`config.mk`:
```
export PLATFORM = asap7
export DESIGN_NAME = ga_mem_sequencer
export DESIGN_NICKNAME = d
export VERILOG_FILES = /design/src/rtl/cpc_ga_pkg.sv /design/src/rtl/cpc_ga_regs.sv /design/src/rtl/ga_mem_sequencer.sv
export SDC_FILE = /design/constraint.sdc
export NUM_CORES = 1
export LEC_CHECK = 0
export ABC_AREA = 1
export BUFFER_PORTS_ARGS = -buffer_cell BUFx2_ASAP7_75t_R
export CORE_MARGIN = 0.75
export CORE_UTILIZATION = 31
export CORNER = TC
export CTS_CLUSTER_SIZE = 24
export DETAILED_ROUTE_END_ITERATION = 7
export GPL_ROUTABILITY_DRIVEN = 0
export SKIP_LAST_GASP = 1
export SYNTH_ARGS = -nofsm -noshare
export SYNTH_HDL_FRONTEND = slang
export SYNTH_SLANG_ARGS = --single-unit
```
`constraint.sdc`:
```
# times in ps, capacitances in fF
create_clock -name clk -period 220 [get_ports clk]
set_input_delay 11 -clock clk [delete_from_list [all_inputs] [get_ports clk]]
set_output_delay 11 -clock clk [all_outputs]
set_load 5 [all_outputs]
```
`src/rtl/cpc_ga_pkg.sv`:
```
// -----------------------------------------------------------------------------
// cpc_ga_pkg
//   Shared constants for the CPC gate-array memory sequencer: the phase map of
//   the 16-phase 1 us frame, the gate-array command codes carried in d[7:6] of
//   a port 7Fxx write, the reset screen mode and the CPU slot operation type.
//   No ports (package).
// -----------------------------------------------------------------------------
`timescale 1ns/1ps
package cpc_ga_pkg;

    // Frame phase map. Phases 0-7 hold two video fetches, phases 8-15 one CPU slot.
    localparam logic [3:0] PH_VID0_RAS  = 4'd1;   // first RAS-low phase of a video fetch
    localparam logic [3:0] PH_VID_LAST  = 4'd3;   // last phase of a 4-phase video fetch
    localparam logic [3:0] PH_CPU_START = 4'd8;   // CPU owns the address mux from here
    localparam logic [3:0] PH_CPU_RAS   = 4'd9;   // CPU RAS / ROM / RAM-read window start
    localparam logic [3:0] PH_CAS       = 4'd11;
    localparam logic [3:0] PH_WE        = 4'd12;
    localparam logic [3:0] PH_RDY       = 4'd13;
    localparam logic [3:0] PH_CPU_END   = 4'd14;  // last phase with strobes active
    localparam logic [3:0] PH_REL       = 4'd15;  // WAIT released in this phase

    // Gate-array command codes in d[7:6]; 00/01 (pen/colour) are handled elsewhere.
    localparam logic [1:0] GA_CMD_RMR = 2'b10;
    localparam logic [1:0] GA_CMD_MMR = 2'b11;

    // A15:14 pattern that selects the gate array on an I/O cycle.
    localparam logic [1:0] GA_PORT_A15_14 = 2'b01;

    localparam logic [1:0] RST_SCREEN_MODE = 2'b01;

    typedef enum logic [1:0] {
        SLOT_REFRESH = 2'd0,
        SLOT_READ    = 2'd1,
        SLOT_WRITE   = 2'd2
    } slot_op_e;

    // Inclusive phase-window test.
    function automatic logic ph_in(input logic [3:0] ph,
                                   input logic [3:0] lo,
                                   input logic [3:0] hi);
        return (ph >= lo) && (ph <= hi);
    endfunction

endpackage

```
`src/rtl/cpc_ga_regs.sv`:
```
// -----------------------------------------------------------------------------
// cpc_ga_regs
//   Gate-array I/O register file. Edge-detects a write to port 7Fxx so each
//   OUT updates the registers exactly once, then decodes d[7:6]:
//     RMR (10): screen mode, lower/upper ROM disable, interrupt counter reset
//     MMR (11): 6128 RAM bank (held at 0 when RAM_BANK_EN = 0)
// Ports
//   clk, reset_n      clock, asynchronous active-low reset
//   ga_sel            gate array selected by the current I/O cycle
//   wr_n              Z80 write strobe
//   data_from_cpu     Z80 data bus
//   screen_mode       video mode register
//   lrom_dis,urom_dis lower / upper ROM disable
//   ram_bank          RAM configuration
//   int_ack           one-clock pulse requesting interrupt counter reset
// -----------------------------------------------------------------------------
`timescale 1ns/1ps
module cpc_ga_regs
    import cpc_ga_pkg::*;
#(
    parameter bit RAM_BANK_EN = 1'b1
) (
    input  logic       clk,
    input  logic       reset_n,
    input  logic       ga_sel,
    input  logic       wr_n,
    input  logic [7:0] data_from_cpu,
    output logic [1:0] screen_mode,
    output logic       lrom_dis,
    output logic       urom_dis,
    output logic [2:0] ram_bank,
    output logic       int_ack
);

    logic       ga_wr;
    logic       fire;
    logic       ga_wr_q,       ga_wr_d;
    logic [1:0] screen_mode_q, screen_mode_d;
    logic       lrom_dis_q,    lrom_dis_d;
    logic       urom_dis_q,    urom_dis_d;
    logic [2:0] ram_bank_q,    ram_bank_d;
    logic       int_ack_q,     int_ack_d;
    logic       unused_data_bit;

    assign unused_data_bit = data_from_cpu[5];

    always_comb begin
        ga_wr         = ga_sel && !wr_n;
        // A Z80 OUT holds WR low for several clocks; act only on its first one.
        fire          = ga_wr && !ga_wr_q;
        ga_wr_d       = ga_wr;
        screen_mode_d = screen_mode_q;
        lrom_dis_d    = lrom_dis_q;
        urom_dis_d    = urom_dis_q;
        ram_bank_d    = ram_bank_q;
        int_ack_d     = 1'b0;
        if (fire) begin
            case (data_from_cpu[7:6])
                GA_CMD_RMR: begin
                    screen_mode_d = data_from_cpu[1:0];
                    lrom_dis_d    = data_from_cpu[2];
                    urom_dis_d    = data_from_cpu[3];
                    int_ack_d     = data_from_cpu[4];
                end
                GA_CMD_MMR: begin
                    if (RAM_BANK_EN) begin
                        ram_bank_d = data_from_cpu[2:0];
                    end
                end
                default: begin
                end
            endcase
        end
    end

    always_ff @(posedge clk or negedge reset_n) begin
        if (!reset_n) begin
            ga_wr_q       <= 1'b0;
            screen_mode_q <= RST_SCREEN_MODE;
            lrom_dis_q    <= 1'b0;
            urom_dis_q    <= 1'b0;
            ram_bank_q    <= 3'd0;
            int_ack_q     <= 1'b0;
        end else begin
            ga_wr_q       <= ga_wr_d;
            screen_mode_q <= screen_mode_d;
            lrom_dis_q    <= lrom_dis_d;
            urom_dis_q    <= urom_dis_d;
            ram_bank_q    <= ram_bank_d;
            int_ack_q     <= int_ack_d;
        end
    end

    assign screen_mode = screen_mode_q;
    assign lrom_dis    = lrom_dis_q;
    assign urom_dis    = urom_dis_q;
    assign ram_bank    = ram_bank_q;
    assign int_ack     = int_ack_q;

endmodule

```
`src/rtl/ga_mem_sequencer.sv`:
```
// -----------------------------------------------------------------------------
// ga_mem_sequencer
//   Gate-array memory timing sequencer for the CPC core. A free-running 4-bit
//   phase counter splits each 1 us frame into two video fetches (phases 0-7)
//   and one CPU slot (phases 8-15). All DRAM/ROM strobes are registered and
//   decoded from the next phase so they change cleanly on the clock edge.
//   Z80 WAIT is held until the CPU slot that services the access ends.
// Ports
//   clk, reset_n                 16 MHz clock, asynchronous active-low reset
//   cpu_addr, data_from_cpu      Z80 address / data out
//   mreq_n, iorq_n, rd_n, wr_n   Z80 strobes
//   cpu_wait_n                   Z80 WAIT
//   phase, vram_lsb              frame phase, video byte address LSB
//   ras_n, cas_n, mwe_n          DRAM strobes to the memory manager
//   cpu_n                        0 = CPU owns the RAM address mux
//   ready                        latch enable for CPU read data
//   romen_n, ramrd_n, en244_n    ROM select, RAM read, GA data transceiver
//   ram_bank, screen_mode        6128 RAM configuration, video mode
//   int_ack                      interrupt counter reset pulse
// -----------------------------------------------------------------------------
`timescale 1ns/1ps
module ga_mem_sequencer
    import cpc_ga_pkg::*;
#(
    parameter bit VIDEO_EN    = 1'b1,
    parameter bit RAM_BANK_EN = 1'b1
) (
    input  logic        clk,
    input  logic        reset_n,
    input  logic [15:0] cpu_addr,
    input  logic [7:0]  data_from_cpu,
    input  logic        mreq_n,
    input  logic        iorq_n,
    input  logic        rd_n,
    input  logic        wr_n,
    output logic        cpu_wait_n,
    output logic [3:0]  phase,
    output logic        vram_lsb,
    output logic        ras_n,
    output logic        cas_n,
    output logic        mwe_n,
    output logic        cpu_n,
    output logic        ready,
    output logic        romen_n,
    output logic        ramrd_n,
    output logic        en244_n,
    output logic [2:0]  ram_bank,
    output logic [1:0]  screen_mode,
    output logic        int_ack
);

    logic [3:0] phase_q,   phase_d;
    logic       pending_q, pending_d;
    logic       served_q,  served_d;
    logic       wait_n_q,  wait_n_d;
    logic       ras_n_q,   ras_n_d;
    logic       cas_n_q,   cas_n_d;
    logic       mwe_n_q,   mwe_n_d;
    logic       cpu_n_q,   cpu_n_d;
    logic       ready_q,   ready_d;
    logic       romen_n_q, romen_n_d;
    logic       ramrd_n_q, ramrd_n_d;

    logic       ga_sel;
    logic       lrom_dis;
    logic       urom_dis;
    logic       rom_sel;
    slot_op_e   slot_op;
    logic       unused_addr_bits;

    assign unused_addr_bits = ^cpu_addr[13:0];

    // Purely combinational from the Z80 strobes so the transceiver follows IORQ.
    assign ga_sel  = !iorq_n && (cpu_addr[15:14] == GA_PORT_A15_14);
    assign en244_n = !ga_sel;

    cpc_ga_regs #(
        .RAM_BANK_EN (RAM_BANK_EN)
    ) u_regs (
        .clk           (clk),
        .reset_n       (reset_n),
        .ga_sel        (ga_sel),
        .wr_n          (wr_n),
        .data_from_cpu (data_from_cpu),
        .screen_mode   (screen_mode),
        .lrom_dis      (lrom_dis),
        .urom_dis      (urom_dis),
        .ram_bank      (ram_bank),
        .int_ack       (int_ack)
    );

    always_comb begin
        phase_d = phase_q + 4'd1;

        if (!wr_n) begin
            slot_op = SLOT_WRITE;
        end else if (!rd_n) begin
            slot_op = SLOT_READ;
        end else begin
            slot_op = SLOT_REFRESH;
        end

        rom_sel = ((cpu_addr[15:14] == 2'b00) && !lrom_dis) ||
                  ((cpu_addr[15:14] == 2'b11) && !urom_dis);

        // The slot is claimed at the 7->8 boundary; a request arriving later waits a frame.
        pending_d = pending_q;
        if (phase_q == PH_CPU_START - 4'd1) begin
            pending_d = !mreq_n && !served_q;
        end else if (phase_q == PH_REL) begin
            pending_d = 1'b0;
        end

        // served keeps a still-asserted MREQ from being serviced twice.
        served_d = served_q;
        if (mreq_n) begin
            served_d = 1'b0;
        end else if (pending_q && (phase_q == PH_CPU_END)) begin
            served_d = 1'b1;
        end

        wait_n_d  = mreq_n || served_d;

        ras_n_d   = 1'b1;
        cas_n_d   = 1'b1;
        mwe_n_d   = 1'b1;
        cpu_n_d   = 1'b1;
        ready_d   = 1'b0;
        romen_n_d = 1'b1;
        ramrd_n_d = 1'b1;

        if (!phase_d[3]) begin
            // Two identical 4-phase video fetches: RAS in phases 1-3, CAS in 2-3.
            if (VIDEO_EN) begin
                ras_n_d = !ph_in({2'b00, phase_d[1:0]}, PH_VID0_RAS, PH_VID_LAST);
                cas_n_d = !phase_d[1];
            end
        end else begin
            cpu_n_d = 1'b0;
            if (pending_q) begin
                ras_n_d = !ph_in(phase_d, PH_CPU_RAS, PH_CPU_END);
                if (slot_op != SLOT_REFRESH) begin
                    cas_n_d = !ph_in(phase_d, PH_CAS, PH_CPU_END);
                    ready_d = ph_in(phase_d, PH_RDY, PH_CPU_END);
                end
                // Writes go to RAM even where a ROM is mapped for reads.
                if (slot_op == SLOT_WRITE) begin
                    mwe_n_d = !ph_in(phase_d, PH_WE, PH_RDY);
                end
                if (slot_op == SLOT_READ) begin
                    if (rom_sel) begin
                        romen_n_d = !ph_in(phase_d, PH_CPU_RAS, PH_CPU_END);
                    end else begin
                        ramrd_n_d = !ph_in(phase_d, PH_CPU_RAS, PH_CPU_END);
                    end
                end
            end
        end
    end

    always_ff @(posedge clk or negedge reset_n) begin
        if (!reset_n) begin
            phase_q   <= 4'd0;
            pending_q <= 1'b0;
            served_q  <= 1'b0;
            wait_n_q  <= 1'b1;
            ras_n_q   <= 1'b1;
            cas_n_q   <= 1'b1;
            mwe_n_q   <= 1'b1;
            cpu_n_q   <= 1'b1;
            ready_q   <= 1'b0;
            romen_n_q <= 1'b1;
            ramrd_n_q <= 1'b1;
        end else begin
            phase_q   <= phase_d;
            pending_q <= pending_d;
            served_q  <= served_d;
            wait_n_q  <= wait_n_d;
            ras_n_q   <= ras_n_d;
            cas_n_q   <= cas_n_d;
            mwe_n_q   <= mwe_n_d;
            cpu_n_q   <= cpu_n_d;
            ready_q   <= ready_d;
            romen_n_q <= romen_n_d;
            ramrd_n_q <= ramrd_n_d;
        end
    end

    assign phase      = phase_q;
    assign vram_lsb   = phase_q[2] && !phase_q[3];
    assign cpu_wait_n = wait_n_q;
    assign ras_n      = ras_n_q;
    assign cas_n      = cas_n_q;
    assign mwe_n      = mwe_n_q;
    assign cpu_n      = cpu_n_q;
    assign ready      = ready_q;
    assign romen_n    = romen_n_q;
    assign ramrd_n    = ramrd_n_q;

endmodule

```
# Word level (Yosys, flattened, before mapping)
# Cells that the tools add are included.
classes:
  addsub: 1
  magnitude_cmp: 7
  n_eq_ne: 9
  muxes: 28
  reduce_logical: 33
op_table:
  columns: ["cell", "n"]
  rows:
  - ["2-to-1 mux 1 bit", 27]
  - [">= comparator 4 bit (second input constant)", 4]
  - ["logical NOT 1 bit", 14]
  - ["logical AND 1 bit", 12]
  - ["equality test 2 bit (second input constant)", 4]
  - ["equality test 4 bit (second input constant)", 2]
  - ["<= comparator 4 bit (second input constant)", 2]
  - ["adder 4 x 1 -> 4 bit (second input constant)", 1]
  - ["equality test 2 x 1 -> 1 bit (second input constant)", 2]
  - ["equality test 4 x 3 -> 1 bit (second input constant)", 1]
  - ["AND reduction 2 bit", 2]
  - ["nonzero test 2 bit", 2]
  - [">= comparator 2 x 1 -> 1 bit (second input constant)", 1]
  - ["logical NOT 2 bit", 1]
  - ["logical OR 1 bit", 2]
  - ["2-to-1 mux 2 bit", 1]
totals:
  ff_bits: 23
  input_bits: 30
  elab_cells: 95

# Depth between registers and ports, before layout
# Gate-level depths: netlist of the first run.
depth:
  ltp_word: 8
  ltp_mapped: 6

# By module
# Synthesis of the first run repeated with hierarchy kept, for this count alone.
hier_totals:
  cells_unflattened: 123
  area_unflattened_um2: 18.342
modules_own_cells:
  columns: ["module", "instances", "cells_each", "area_per_inst_um2"]
  rows:
  - ["ga_mem_sequencer", 1, 72, 10.206]
  - ["cpc_ga_regs", 1, 51, 8.136]

# Worst setup path before layout of the first run
# Ideal clock, no wire load.
synth_path:
  kind: "flip-flop to flip-flop"
  from: "register phase_q[1] (netlist: phase[1])"
  to: "register ramrd_n_q (netlist: ramrd_n)"
  t_arrival_ps: 180.8
  slack_ps: 10.6
  path_stages_with_launch: 6
  n_path_buf: 0
  period_less_slack_ps: 209.4
  cell_sequence: "DFFASRHQNx1 > INVx4 > NAND2x2 > NOR2x2 > NOR3x1 > NAND3x1"
synth_via:
  elab_chain_cells: 8
synth_lines:
  columns: ["element", "line", "source"]
  rows:
  - ["from (decl)", "ga_mem_sequencer.sv:52", "logic [3:0] phase_q, phase_d;"]
  - ["from (signal assigned)", "ga_mem_sequencer.sv:175", "phase_q <= phase_d;"]
  - ["adder 4 x 1 -> 4 bit (*)", "ga_mem_sequencer.sv:93", "phase_d = phase_q + 4'd1;"]
  - [">= comparator 4 bit / <= comparator 4 bit (equally long branches)", "cpc_ga_pkg.sv:41", "return (ph >= lo) && (ph <= hi);"]
  - ["logical AND 1 bit", "cpc_ga_pkg.sv:41", null]
  - ["logical NOT 1 bit", "ga_mem_sequencer.sv:154", "ramrd_n_d = !ph_in(phase_d, PH_CPU_RAS, PH_CPU_END);"]
  - ["2-to-1 mux 1 bit", "ga_mem_sequencer.sv:151", "if (rom_sel) begin"]
  - ["2-to-1 mux 1 bit", "ga_mem_sequencer.sv:150", "if (slot_op == SLOT_READ) begin"]
  - ["2-to-1 mux 1 bit", "ga_mem_sequencer.sv:140", "if (pending_q) begin"]
  - ["2-to-1 mux 1 bit (*)", "ga_mem_sequencer.sv:132", "if (!phase_d[3]) begin"]
  - ["named net ramrd_n_d", "ga_mem_sequencer.sv:62", "logic ramrd_n_q, ramrd_n_d;"]
  - ["to (signal assigned)", "ga_mem_sequencer.sv:185", "ramrd_n_q <= ramrd_n_d;"]
  - ["to (decl)", "ga_mem_sequencer.sv:62", null]
# The timed path passes the listed nets; every way through them passes the cells marked *.
# A chain may end at the register's enable or synchronous reset.

# Worst setup path in the final report of the first run
layout_path:
  from: "register phase_q[3] (netlist: phase[3])"
  to: "output port vram_lsb"
layout_via:
  elab_chain_cells: 2
layout_lines:
  columns: ["element", "line", "source"]
  rows:
  - ["logical NOT 1 bit", "ga_mem_sequencer.sv:190", "assign vram_lsb = phase_q[2] && !phase_q[3];"]
  - ["logical AND 1 bit", "ga_mem_sequencer.sv:190", null]
  - ["to (decl)", "ga_mem_sequencer.sv:38", "output logic vram_lsb,"]
# No other way between the ends.

==> run metrics, run 1 <==
Top Usage Layer GRT M3; # fillers 316; worst path arrival time 203 ps; switching share of power 34.97%; Register-to-Register Path Depth 5; post-synth cell types 29; M4 Track Usage GR 0.9519%; # H-tree levels 1; P per Cell Area 9924 mW/mm2; CP Launch Point phase[3]$_DFF_PN0_; IO Count 50; largest cells by area after synthesis DFFASRHQNx1 47%, NOR3x1 7.8%, AOI21x1 7.0%; Clk pin slew, worst setup/hold paths 41 ps; Avg Cell Area, Syn 0.1547 um2; DRT antenna net count 0; Buf/Inv on CP 2; DIE AREA 84.77 um2; chip width 9.207 um; worst-path maximum fanout 5; Max Root-Sink Buffers 2; die height 9.207 um; GRT Total Usage 4.749%; CP cell instances INVx8 -> NOR2x1 -> BUFx2; Final WS setup 6.034 ps; setup TNS 0 ps; FF+latch count, synth 23; Post-Route Utilization 44.37%; clock share of power 28.1%; Psw 89.26 uW; hpwl dp 228.8 um; max cap viols 0; Synth Warn # 1; Worst Hold Class in2reg; top-count cell post-synth INVx1; via count 1270; share of cells above drive strength 1 42.44%; Slew @ Worst Pin 68.43 ps; sequential area share after synthesis 47.35%; Finish-stage setup viols 0; CP endpoint vram_lsb; Main synth FF type DFFASRHQNx1; f_max 4.674 GHz; reg2reg start phase[3]$_DFF_PN0_; Num CTS Buffers 3; outcome finished clean; CP max-delay cell DFFASRHQNx1; Clock Sinks 23; min cycle time layout 214.0 ps; Top delay family on crit path flip-flops; routed vias/inst 4.866; Slew headroom 78.61%; critical path depth 3; Internal Power 166.0 uW; initial DRC count 15; M3 usage 10.24%; TritonCTS clock tree done; largest net degree at the start of global routing 16; WS Path Type reg2out; Final Hold Viols 0; first-pass GRT wire length 515 um; Initial Util 31.77%; worst slack at placement 6.583 ps; power share of the sequential group 42.3%; nets 236; Comb pwr share 29.6%; worst-skew pair later-pin latency 49 ps; VDD IR-drop max 0.003032 V; Slew Limit Fails 0; top-area cell type share of the netlist area 47.35%; clk root buf BUFx2; Worst EP required 209 ps; top post-synthesis cells by count 27 x INVx1, 23 x DFFASRHQNx1, 12 x NOR2x1, 11 x AOI21x1, 9 x NOR3x1; Mapped Cells 119; largest area contributor in the netlist DFFASRHQNx1; PortBufs 34; R2R Setup Slk 20 ps; DRC Markers 0; GRT M2 Usage 9.115%; CP endpoint kind primary output; P_leak 0.01791 uW; Worst Skew 3.871 ps; final period utilization 97.26%; ant diodes 0; Routed WL per cell 1.172 um; vias in the first global route 1257; Rows 28; CP Launch Type register; CTS resizes 0; Pwr Total 255.2 uW; area added between synthesis and finish 39.66%; FF-to-FF End romen_n$_DFF_PN1_; grt ovf 0; core box area 57.97 um2; Detailed Route WL 306 um; drt pass-1 iters 2; RSZ-0062 raised after global routing no; max FFs per register 4; Post-synth ARST share 100.0%; Mapped Area 18.42 um2; CP peak stage delay 89 ps
## metrics by stage
stage	std cells	hold WS [ps]	area, um2
CTS	260	1.075	25.57
global placement	231	31.63	23.33
finish	261	1.772	25.72
floorplan	141	-15.67	19.38
global route	261	0.1396	25.72
detailed placement	231	31.70	23.33
## tightest hold or removal path, stage by stage
cell and delay (ps):
BUFx2 13, BUFx2 19, AOI21x1 12, AND4x1 18
## metal layers
layer,wire (um),up-vias
M1,-,503
M3,165,53
M7,0,-
M2,106,684
M4,12,30
M6,0,0
M5,20,0
## worst min-delay path by stage
stage / from / endpoint / slack [ps] / cells past startpoint
2_1_floorplan: reset_n / cas_n$_DFF_PN1_ / -16 / 0
3_3_place_gp: data_from_cpu[4] / u_regs.int_ack$_DFF_PN0_ / 32 / 2
3_5_place_dp: data_from_cpu[4] / u_regs.int_ack$_DFF_PN0_ / 32 / 2
4_1_cts: rd_n / ready$_DFF_PN0_ / 1 / 4
5_1_grt: rd_n / ready$_DFF_PN0_ / 0.1 / 4
6_report: rd_n / ready$_DFF_PN0_ / 2 / 4
## logic make-up (layout without fill, tap and decap cells)
group,Yosys count,in the layout,synth area share [%]
and+or+nand+nor,41,41,29.14
buffers and inverters,36,100,11.16
DFF,23,23,47.35
AOI/OAI and AO/OA,15,15,9.501
xor gates and xnor gates,3,3,2.613
other,1,23,0.2375
## area by class of cell
type / instances / area, um2 / share of cell area [%]
flip-flops and latches: 23 / 8.719 / 33.90
inverters: 34 / 1.720 / 6.689
clock buffers: 4 / 0.4228 / 1.644
well taps: 56 / 1.633 / 6.349
tie cells: 23 / 1.006 / 3.912
multi-input cells: 59 / 7.596 / 29.54
repair buffers: 62 / 4.622 / 17.97
## cells in the final DEF (no fill, tap or decap), drive strengths merged
cell	instances
XOR2	2
XNOR2	1
NOR3	10
AOI21	11
AND4	1
AND2	2
OA21	1
NOR2	14
BUF	66
OR3	3
AO22	1
AO32	1
NAND2	6
TIEHI	23
OAI21	1
NAND3	4
AND3	1
DFFASRHQN	23
INV	34
## power by group through the flow
| stage | clock, uW | combinational [uW] | sequential (uW) |
|---|---|---|---|
| floorplan | 0 | 47.0 | 111 |
| finish | 71.8 | 75.5 | 108 |
| CTS | 73.3 | 76.1 | 108 |
| detailed placement | 0 | 66.9 | 111 |
| global placement | 0 | 66.4 | 111 |
| global route | 76.3 | 80.0 | 108 |
## what timing repair did
action / CTS / global route
endpoints found under the hold margin: 39 / 0
setup buffers: 0 / 1
hold buffers: 25 / 0
endpoints found under the setup margin: 0 / 3
Power figures use the tool's default switching activity.
==> run 2: changes to the inputs <==
--- a/config.mk
+++ b/config.mk
@@ -5,7 +5,7 @@
 export SDC_FILE = /design/constraint.sdc
 export NUM_CORES = 1
 export LEC_CHECK = 0
-export ABC_AREA = 1
+export ABC_AREA = 0
 export BUFFER_PORTS_ARGS = -buffer_cell BUFx2_ASAP7_75t_R
 export CORE_MARGIN = 0.75
 export CORE_UTILIZATION = 31
==> run 2 against run 1 <==
Effect of this change: die area decreased by 14%; synthesized cell count decreased by 10%; final area is 12% lower; total power down 6.9%; clock skew up 0.80 ps; worst hold slack better by 3.3 ps.
==> run metrics, run 2 <==
outcome finished clean; P_leak 0.01712 uW (-4.4%); most frequent cells in the layout 58 x BUFx2, 28 x INVx1, 23 x DFFASRHQNx1, 23 x TIEHIx1, 9 x OA21x2; WL M2 117 um (+10%); drt pass-1 iters 2 (unchanged); CP endpoint kind primary output; Worst Hold Class in2reg; VDD IR-drop max 0.002298 V (-24%); Clock Sinks 23 (unchanged); power share of the sequential group 46.0% (+3.7 points); Num CTS Buffers 3 (unchanged); P per Cell Area 10480 mW/mm2 (+5.6%); Detailed Route WL 290 um (-5.2%); Slew @ Worst Pin 68.57 ps (+0.1315 ps); TritonCTS clock tree done; die height 8.540 um (-7.2%); PortBufs 34 (unchanged); DIE AREA 72.93 um2 (-14%); placed instance count 216 (-6.5%); via count 1194 (-6.0%); # fillers 287 (-9.2%); GRT Total Usage 5.396% (+0.65 points); multi-input combinational cell area 5.263 um2 (-31%); non-filler cells, final 243 (-6.9%); worst-path maximum fanout 4 (-1); register area 8.719 um2 (unchanged); Rows 25 (-11%); setup TNS 0 ps (unchanged); initial DRC count 12 (-3); Comb pwr share 24.3% (-5.3 points); CP Launch Type register; clk root buf BUFx2; vias in the first global route 1208 (-3.9%); largest cells by area after synthesis DFFASRHQNx1 57%, INVx1 8.3%, OA21x2 6.0%; Top delay family on crit path flip-flops; sequential area share after synthesis 56.74% (+9.4 points); f_max 4.769 GHz (+2.0%); RSZ-0062 raised after global routing no; Internal Power 163.7 uW (-1.4%); IO Count 50 (unchanged); DRT antenna net count 0 (unchanged); largest area contributor in the netlist DFFASRHQNx1; hold_ws 5.069 ps (+3.297 ps); FF+latch count, synth 23 (unchanged); post-synth cell types 22 (-24%); Post-Route Utilization 47.88% (+3.5 points); worst-skew pair later-pin latency 48 ps (about the same); Final Hold Viols 0 (unchanged); core box area 47.39 um2 (-18%); Buf/Inv on CP 3 (+1); most common cell after layout, fill and taps aside BUFx2; final period utilization 95.32% (-1.9 points); Main synth FF type DFFASRHQNx1; Mapped Cells 107 (-10%); routed vias/inst 4.914 (+0.98%); largest net degree at the start of global routing 16 (unchanged); top-count cell post-synth INVx1; Finish-stage setup viols 0 (unchanged); top-area cell type share of the netlist area 56.74% (+9.4 points); DRC Markers 0 (unchanged); area added between synthesis and finish 47.63%; chip width 8.540 um (-7.2%); Routed WL per cell 1.193 um (+1.8%); Psw 73.95 uW (-17%); Max Root-Sink Buffers 2 (unchanged); ant diodes 0 (unchanged); WS Path Type reg2out; Worst EP required 209 ps (about the same); Clk pin slew, worst setup/hold paths 40 ps (about the same); M3 wire len 140 um (-15%); clock share of power 29.7% (+1.6 points); grt ovf 0 (unchanged); top post-synthesis cells by count 29 x INVx1, 23 x DFFASRHQNx1, 9 x OA21x2, 7 x NAND2x1, 7 x OR3x1; DR WL M4 22 um (+83%); Mapped Area 15.37 um2 (-17%); CP cell instances BUFx3 -> INVx2 -> AND2x2 -> BUFx3; CP peak stage delay 68 ps (-21 ps); Worst Skew 4.671 ps (+0.7998 ps); # H-tree levels 1 (unchanged); Initial Util 32.43% (+0.66 points); max cap viols 0 (unchanged); Slew headroom 78.57% (about the same); share of cells above drive strength 1 44.04% (+1.6 points); first-pass GRT wire length 490 um (-4.9%); switching share of power 31.12% (-3.9 points); Avg Cell Area, Syn 0.1436 um2 (-7.2%); min cycle time layout 209.7 ps (-4.262 ps); worst path arrival time 199 ps (-4 ps); Post-synth ARST share 100.0% (unchanged); Slew Limit Fails 0 (unchanged); hpwl dp 214.8 um (-6.1%); Synth Warn # 1 (unchanged); nets 224 (-5.1%); most used cell along the critical path BUFx3; max FFs per register 4 (unchanged); CP max-delay cell DFFASRHQNx1
==> run 2: stage by stage <==
| stage | worst slack [ps] | power, uW | cell area (um2) |
|---|---|---|---|
| 3_3_place_gp | 18.49 | 163.9 | 20.54 |
| 3_5_place_dp | 16.72 | 164.4 | 20.54 |
| 5_1_grt | 0.5777 | 247.0 | 22.69 |
| 4_1_cts | 2.440 | 238.7 | 22.51 |
| 6_report | 10.30 | 237.7 | 22.69 |
| 2_1_floorplan | 17.81 | 146.0 | 16.33 |
==> run 2: routing by layer <==
layer	share of wire (%)	global-route usage [%]	up-vias
M7	0	0	-
M6	0	0	0
M2	40	11.84	641
M4	7.6	1.480	13
M3	48	11.05	56
M1	-	-	484
M5	3.1	1.865	0
==> run 2: cell families after synthesis <==
family | share of synthesized area [%]
xor gates and xnor gates | 2.087
other | 0.2846
AOI/OAI and AO/OA | 10.15
buffers and inverters | 8.729
DFF | 56.74
and+or+nand+nor | 22.01
==> run 2: worst paths after layout <==
path | slack, ps | from | cells past startpoint | to
min reg2reg | 52 | phase[0]$_DFF_PN0_ | 0 | phase[0]$_DFF_PN0_
min | 5 | data_from_cpu[6] | 3 | u_regs.screen_mode[1]$_DFFE_PN0P_
max | 10 | phase[2]$_DFF_PN0_ | 4 | vram_lsb
max reg2reg | 12 | u_regs.ga_wr_q$_DFF_PN0_ | 4 | u_regs.screen_mode[0]$_DFFE_PN1P_
max in group asynchronous | 139 | reset_n | 5 | u_regs.int_ack$_DFF_PN0_
min in group asynchronous | 9 | reset_n | 4 | u_regs.screen_mode[0]$_DFFE_PN1P_
==> run 2: layout make-up <==
type | instances | share of cell area, %
well taps | 50 | 6.427
repair buffers | 61 | 19.99
clock buffers | 4 | 1.864
multi-input cells | 53 | 23.20
inverters | 29 | 5.656
tie cells | 23 | 4.434
flip-flops and latches | 23 | 38.43
==> run 2: repair_timing <==
item                                    CTS  global route
hold buffers                             21             1
endpoints found under the setup margin    1             2
setup buffers                             0             1
gates resized for setup                   1             1
endpoints found under the hold margin    35             1
==> run 2: power groups by stage <==
stage | sequential, uW | clock [uW] | combinational [uW]
4_1_cts | 109 | 71.6 | 57.7
5_1_grt | 110 | 76.0 | 61.0
2_1_floorplan | 112 | 0 | 34.0
3_3_place_gp | 113 | 0 | 51.2
3_5_place_dp | 113 | 0 | 51.8
6_report | 109 | 70.6 | 57.8
==> run 2: worst reg2reg max path, stage by stage (launching register included) <==
cell	delay, ps
DFFASRHQNx1	73
NAND2x1	13
OR4x2	54
NOR2x1	26
OA21x2	29
==> run 3: changes to the inputs <==
--- a/config.mk
+++ b/config.mk
@@ -13,6 +13,7 @@
 export CTS_CLUSTER_SIZE = 24
 export DETAILED_ROUTE_END_ITERATION = 7
 export GPL_ROUTABILITY_DRIVEN = 0
+export MAX_ROUTING_LAYER = M5
 export SKIP_LAST_GASP = 1
 export SYNTH_ARGS = -nofsm -noshare
 export SYNTH_HDL_FRONTEND = slang
==> run 3 against run 2 <==
Effect of this change: maximum frequency increased by 0.51%; highest routed layer unchanged; combinational power about the same; largest cell class unchanged; non-clock buffer count increased by 2; count of clock-buffer cells in the layout unchanged; worst hold slack got worse by 0.95 ps; via count about the same.
==> run metrics, run 3 (same netlist as run 2, synthesis figures left out) <==
Detailed Route WL 292 um (+0.69%); setup TNS 0 ps (unchanged); worst-skew pair later-pin latency 48 ps (about the same); CP endpoint kind register; Top Usage Layer GRT M3; IO Count 50 (unchanged); max FFs per register 4 (unchanged); hpwl dp 218.5 um (+1.7%); area added between synthesis and finish 48.77%; Worst Skew 3.926 ps (-0.7453 ps); drt pass-1 iters 2 (unchanged); GRT M2 Usage 11.04% (-0.80 points); Rows 25 (unchanged); share of cells above drive strength 1 44.62% (+0.57 points); P_leak 0.01754 uW (+2.4%); WS Path Type reg2reg; worst-path maximum fanout 5 (+1); clk root buf BUFx2; Routed WL per cell 1.192 um (-0.13%); vias in the first global route 1175 (-2.7%); Slew Limit Fails 0 (unchanged); Initial Util 32.43% (unchanged); Clk pin slew, worst setup/hold paths 39 ps (about the same); M4 Track Usage GR 1.480% (unchanged); most frequent cells in the layout 58 x BUFx2, 28 x INVx1, 23 x DFFASRHQNx1, 23 x TIEHIx1, 9 x OA21x2; DRT antenna net count 0 (unchanged); RSZ-0062 raised after global routing no; Final Hold Viols 0 (unchanged); via count 1193 (-0.084%); min cycle time layout 208.6 ps (-1.069 ps); first-pass GRT wire length 487 um (-0.61%); initial DRC count 4 (-8); worst path arrival time 243 ps (+44 ps); Max Root-Sink Buffers 2 (unchanged); largest net degree at the start of global routing 16 (unchanged); Worst Hold Class in2reg; # H-tree levels 1 (unchanged); core box area 47.39 um2 (unchanged); Post-Route Utilization 48.25% (+0.37 points); max cap viols 0 (unchanged); Slew headroom 78.80% (+0.23 points); Finish-stage setup viols 0 (unchanged); M3 usage 11.74% (+0.69 points); grt ovf 0 (unchanged); TritonCTS clock tree done; Slew @ Worst Pin 67.83 ps (-0.7394 ps); VDD IR-drop max 0.003106 V (+35%); most common cell after layout, fill and taps aside BUFx2; nets 226 (+0.89%); final period utilization 94.83% (-0.49 points); DRC Markers 0 (unchanged); worst slack at placement 17.17 ps (+0.4435 ps); GRT Total Usage 6.991% (+1.6 points); Clock Sinks 23 (unchanged); PortBufs 34 (unchanged); P per Cell Area 10400 mW/mm2 (-0.76%); CP Launch Type register; DIE AREA 72.93 um2 (unchanged); die height 8.540 um (unchanged); ant diodes 0 (unchanged); f_max 4.793 GHz (+0.51%); outcome finished clean; chip width 8.540 um (unchanged); Final WS setup 11.36 ps (+1.069 ps); Worst EP required 254 ps (+45 ps); R2R Setup Slk 11 ps (about the same); routed vias/inst 4.869 (-0.90%); Num CTS Buffers 3 (unchanged)
## run 3: routing by layer
metal	share of wire, %	wire length [um]
M7	0	0
M6	0	0
M4	7.2	21
M2	39	115
M5	3.8	11
M3	49	143
## run 3: path summary, 6_finish.rpt
path | start | endpoint | cells past startpoint
max in group asynchronous | reset_n | u_regs.int_ack$_DFF_PN0_ | 5
max | u_regs.ga_wr_q$_DFF_PN0_ | u_regs.screen_mode[0]$_DFFE_PN1P_ | 4
min | data_from_cpu[6] | u_regs.int_ack$_DFF_PN0_ | 3
max reg2reg | u_regs.ga_wr_q$_DFF_PN0_ | u_regs.screen_mode[0]$_DFFE_PN1P_ | 4
min in group asynchronous | reset_n | u_regs.screen_mode[0]$_DFFE_PN1P_ | 4
min reg2reg | phase[0]$_DFF_PN0_ | phase[0]$_DFF_PN0_ | 0
## run 3: repair_timing
action,4_1_cts,5_1_grt
hold endpoints to repair,38,1
hold buffers,21,1
setup buffers,0,3
resized for setup,1,1
setup endpoints to repair,1,2
## run 3: power breakdown
group	internal [uW]	switching [uW]
clock network	33.2	37.4
registers	104	5.03
logic	26.2	31.5
total	164	74.0
## run 3: final cells by class
type | count | area [um2]
timing repair buffer | 63 | 4.709
fill | 266 | 24.52
tie | 23 | 1.006
multi-input combinational | 53 | 5.263
inverter | 29 | 1.283
tap | 50 | 1.458
sequential | 23 | 8.719
clock buffer | 4 | 0.4228
## run 3: worst max-delay path: stages (launching register included)
cell and delay [ps]:
DFFASRHQNx1 73, NAND2x1 13, OR4x2 54, NOR2x1 26
OA21x2 28
## run 3: metrics by stage
step / std cells / instance area [um2] / total power [uW] / hold slack (ps)
after floorplan: 129 / 16.33 / 146.0 / -15.67
after global placement: 216 / 20.54 / 163.9 / 27.05
after detailed placement: 216 / 20.54 / 164.4 / 27.48
after CTS: 241 / 22.51 / 239.0 / 0.1602
after global routing: 245 / 22.86 / 246.5 / 3.611
final: 245 / 22.86 / 237.7 / 4.122
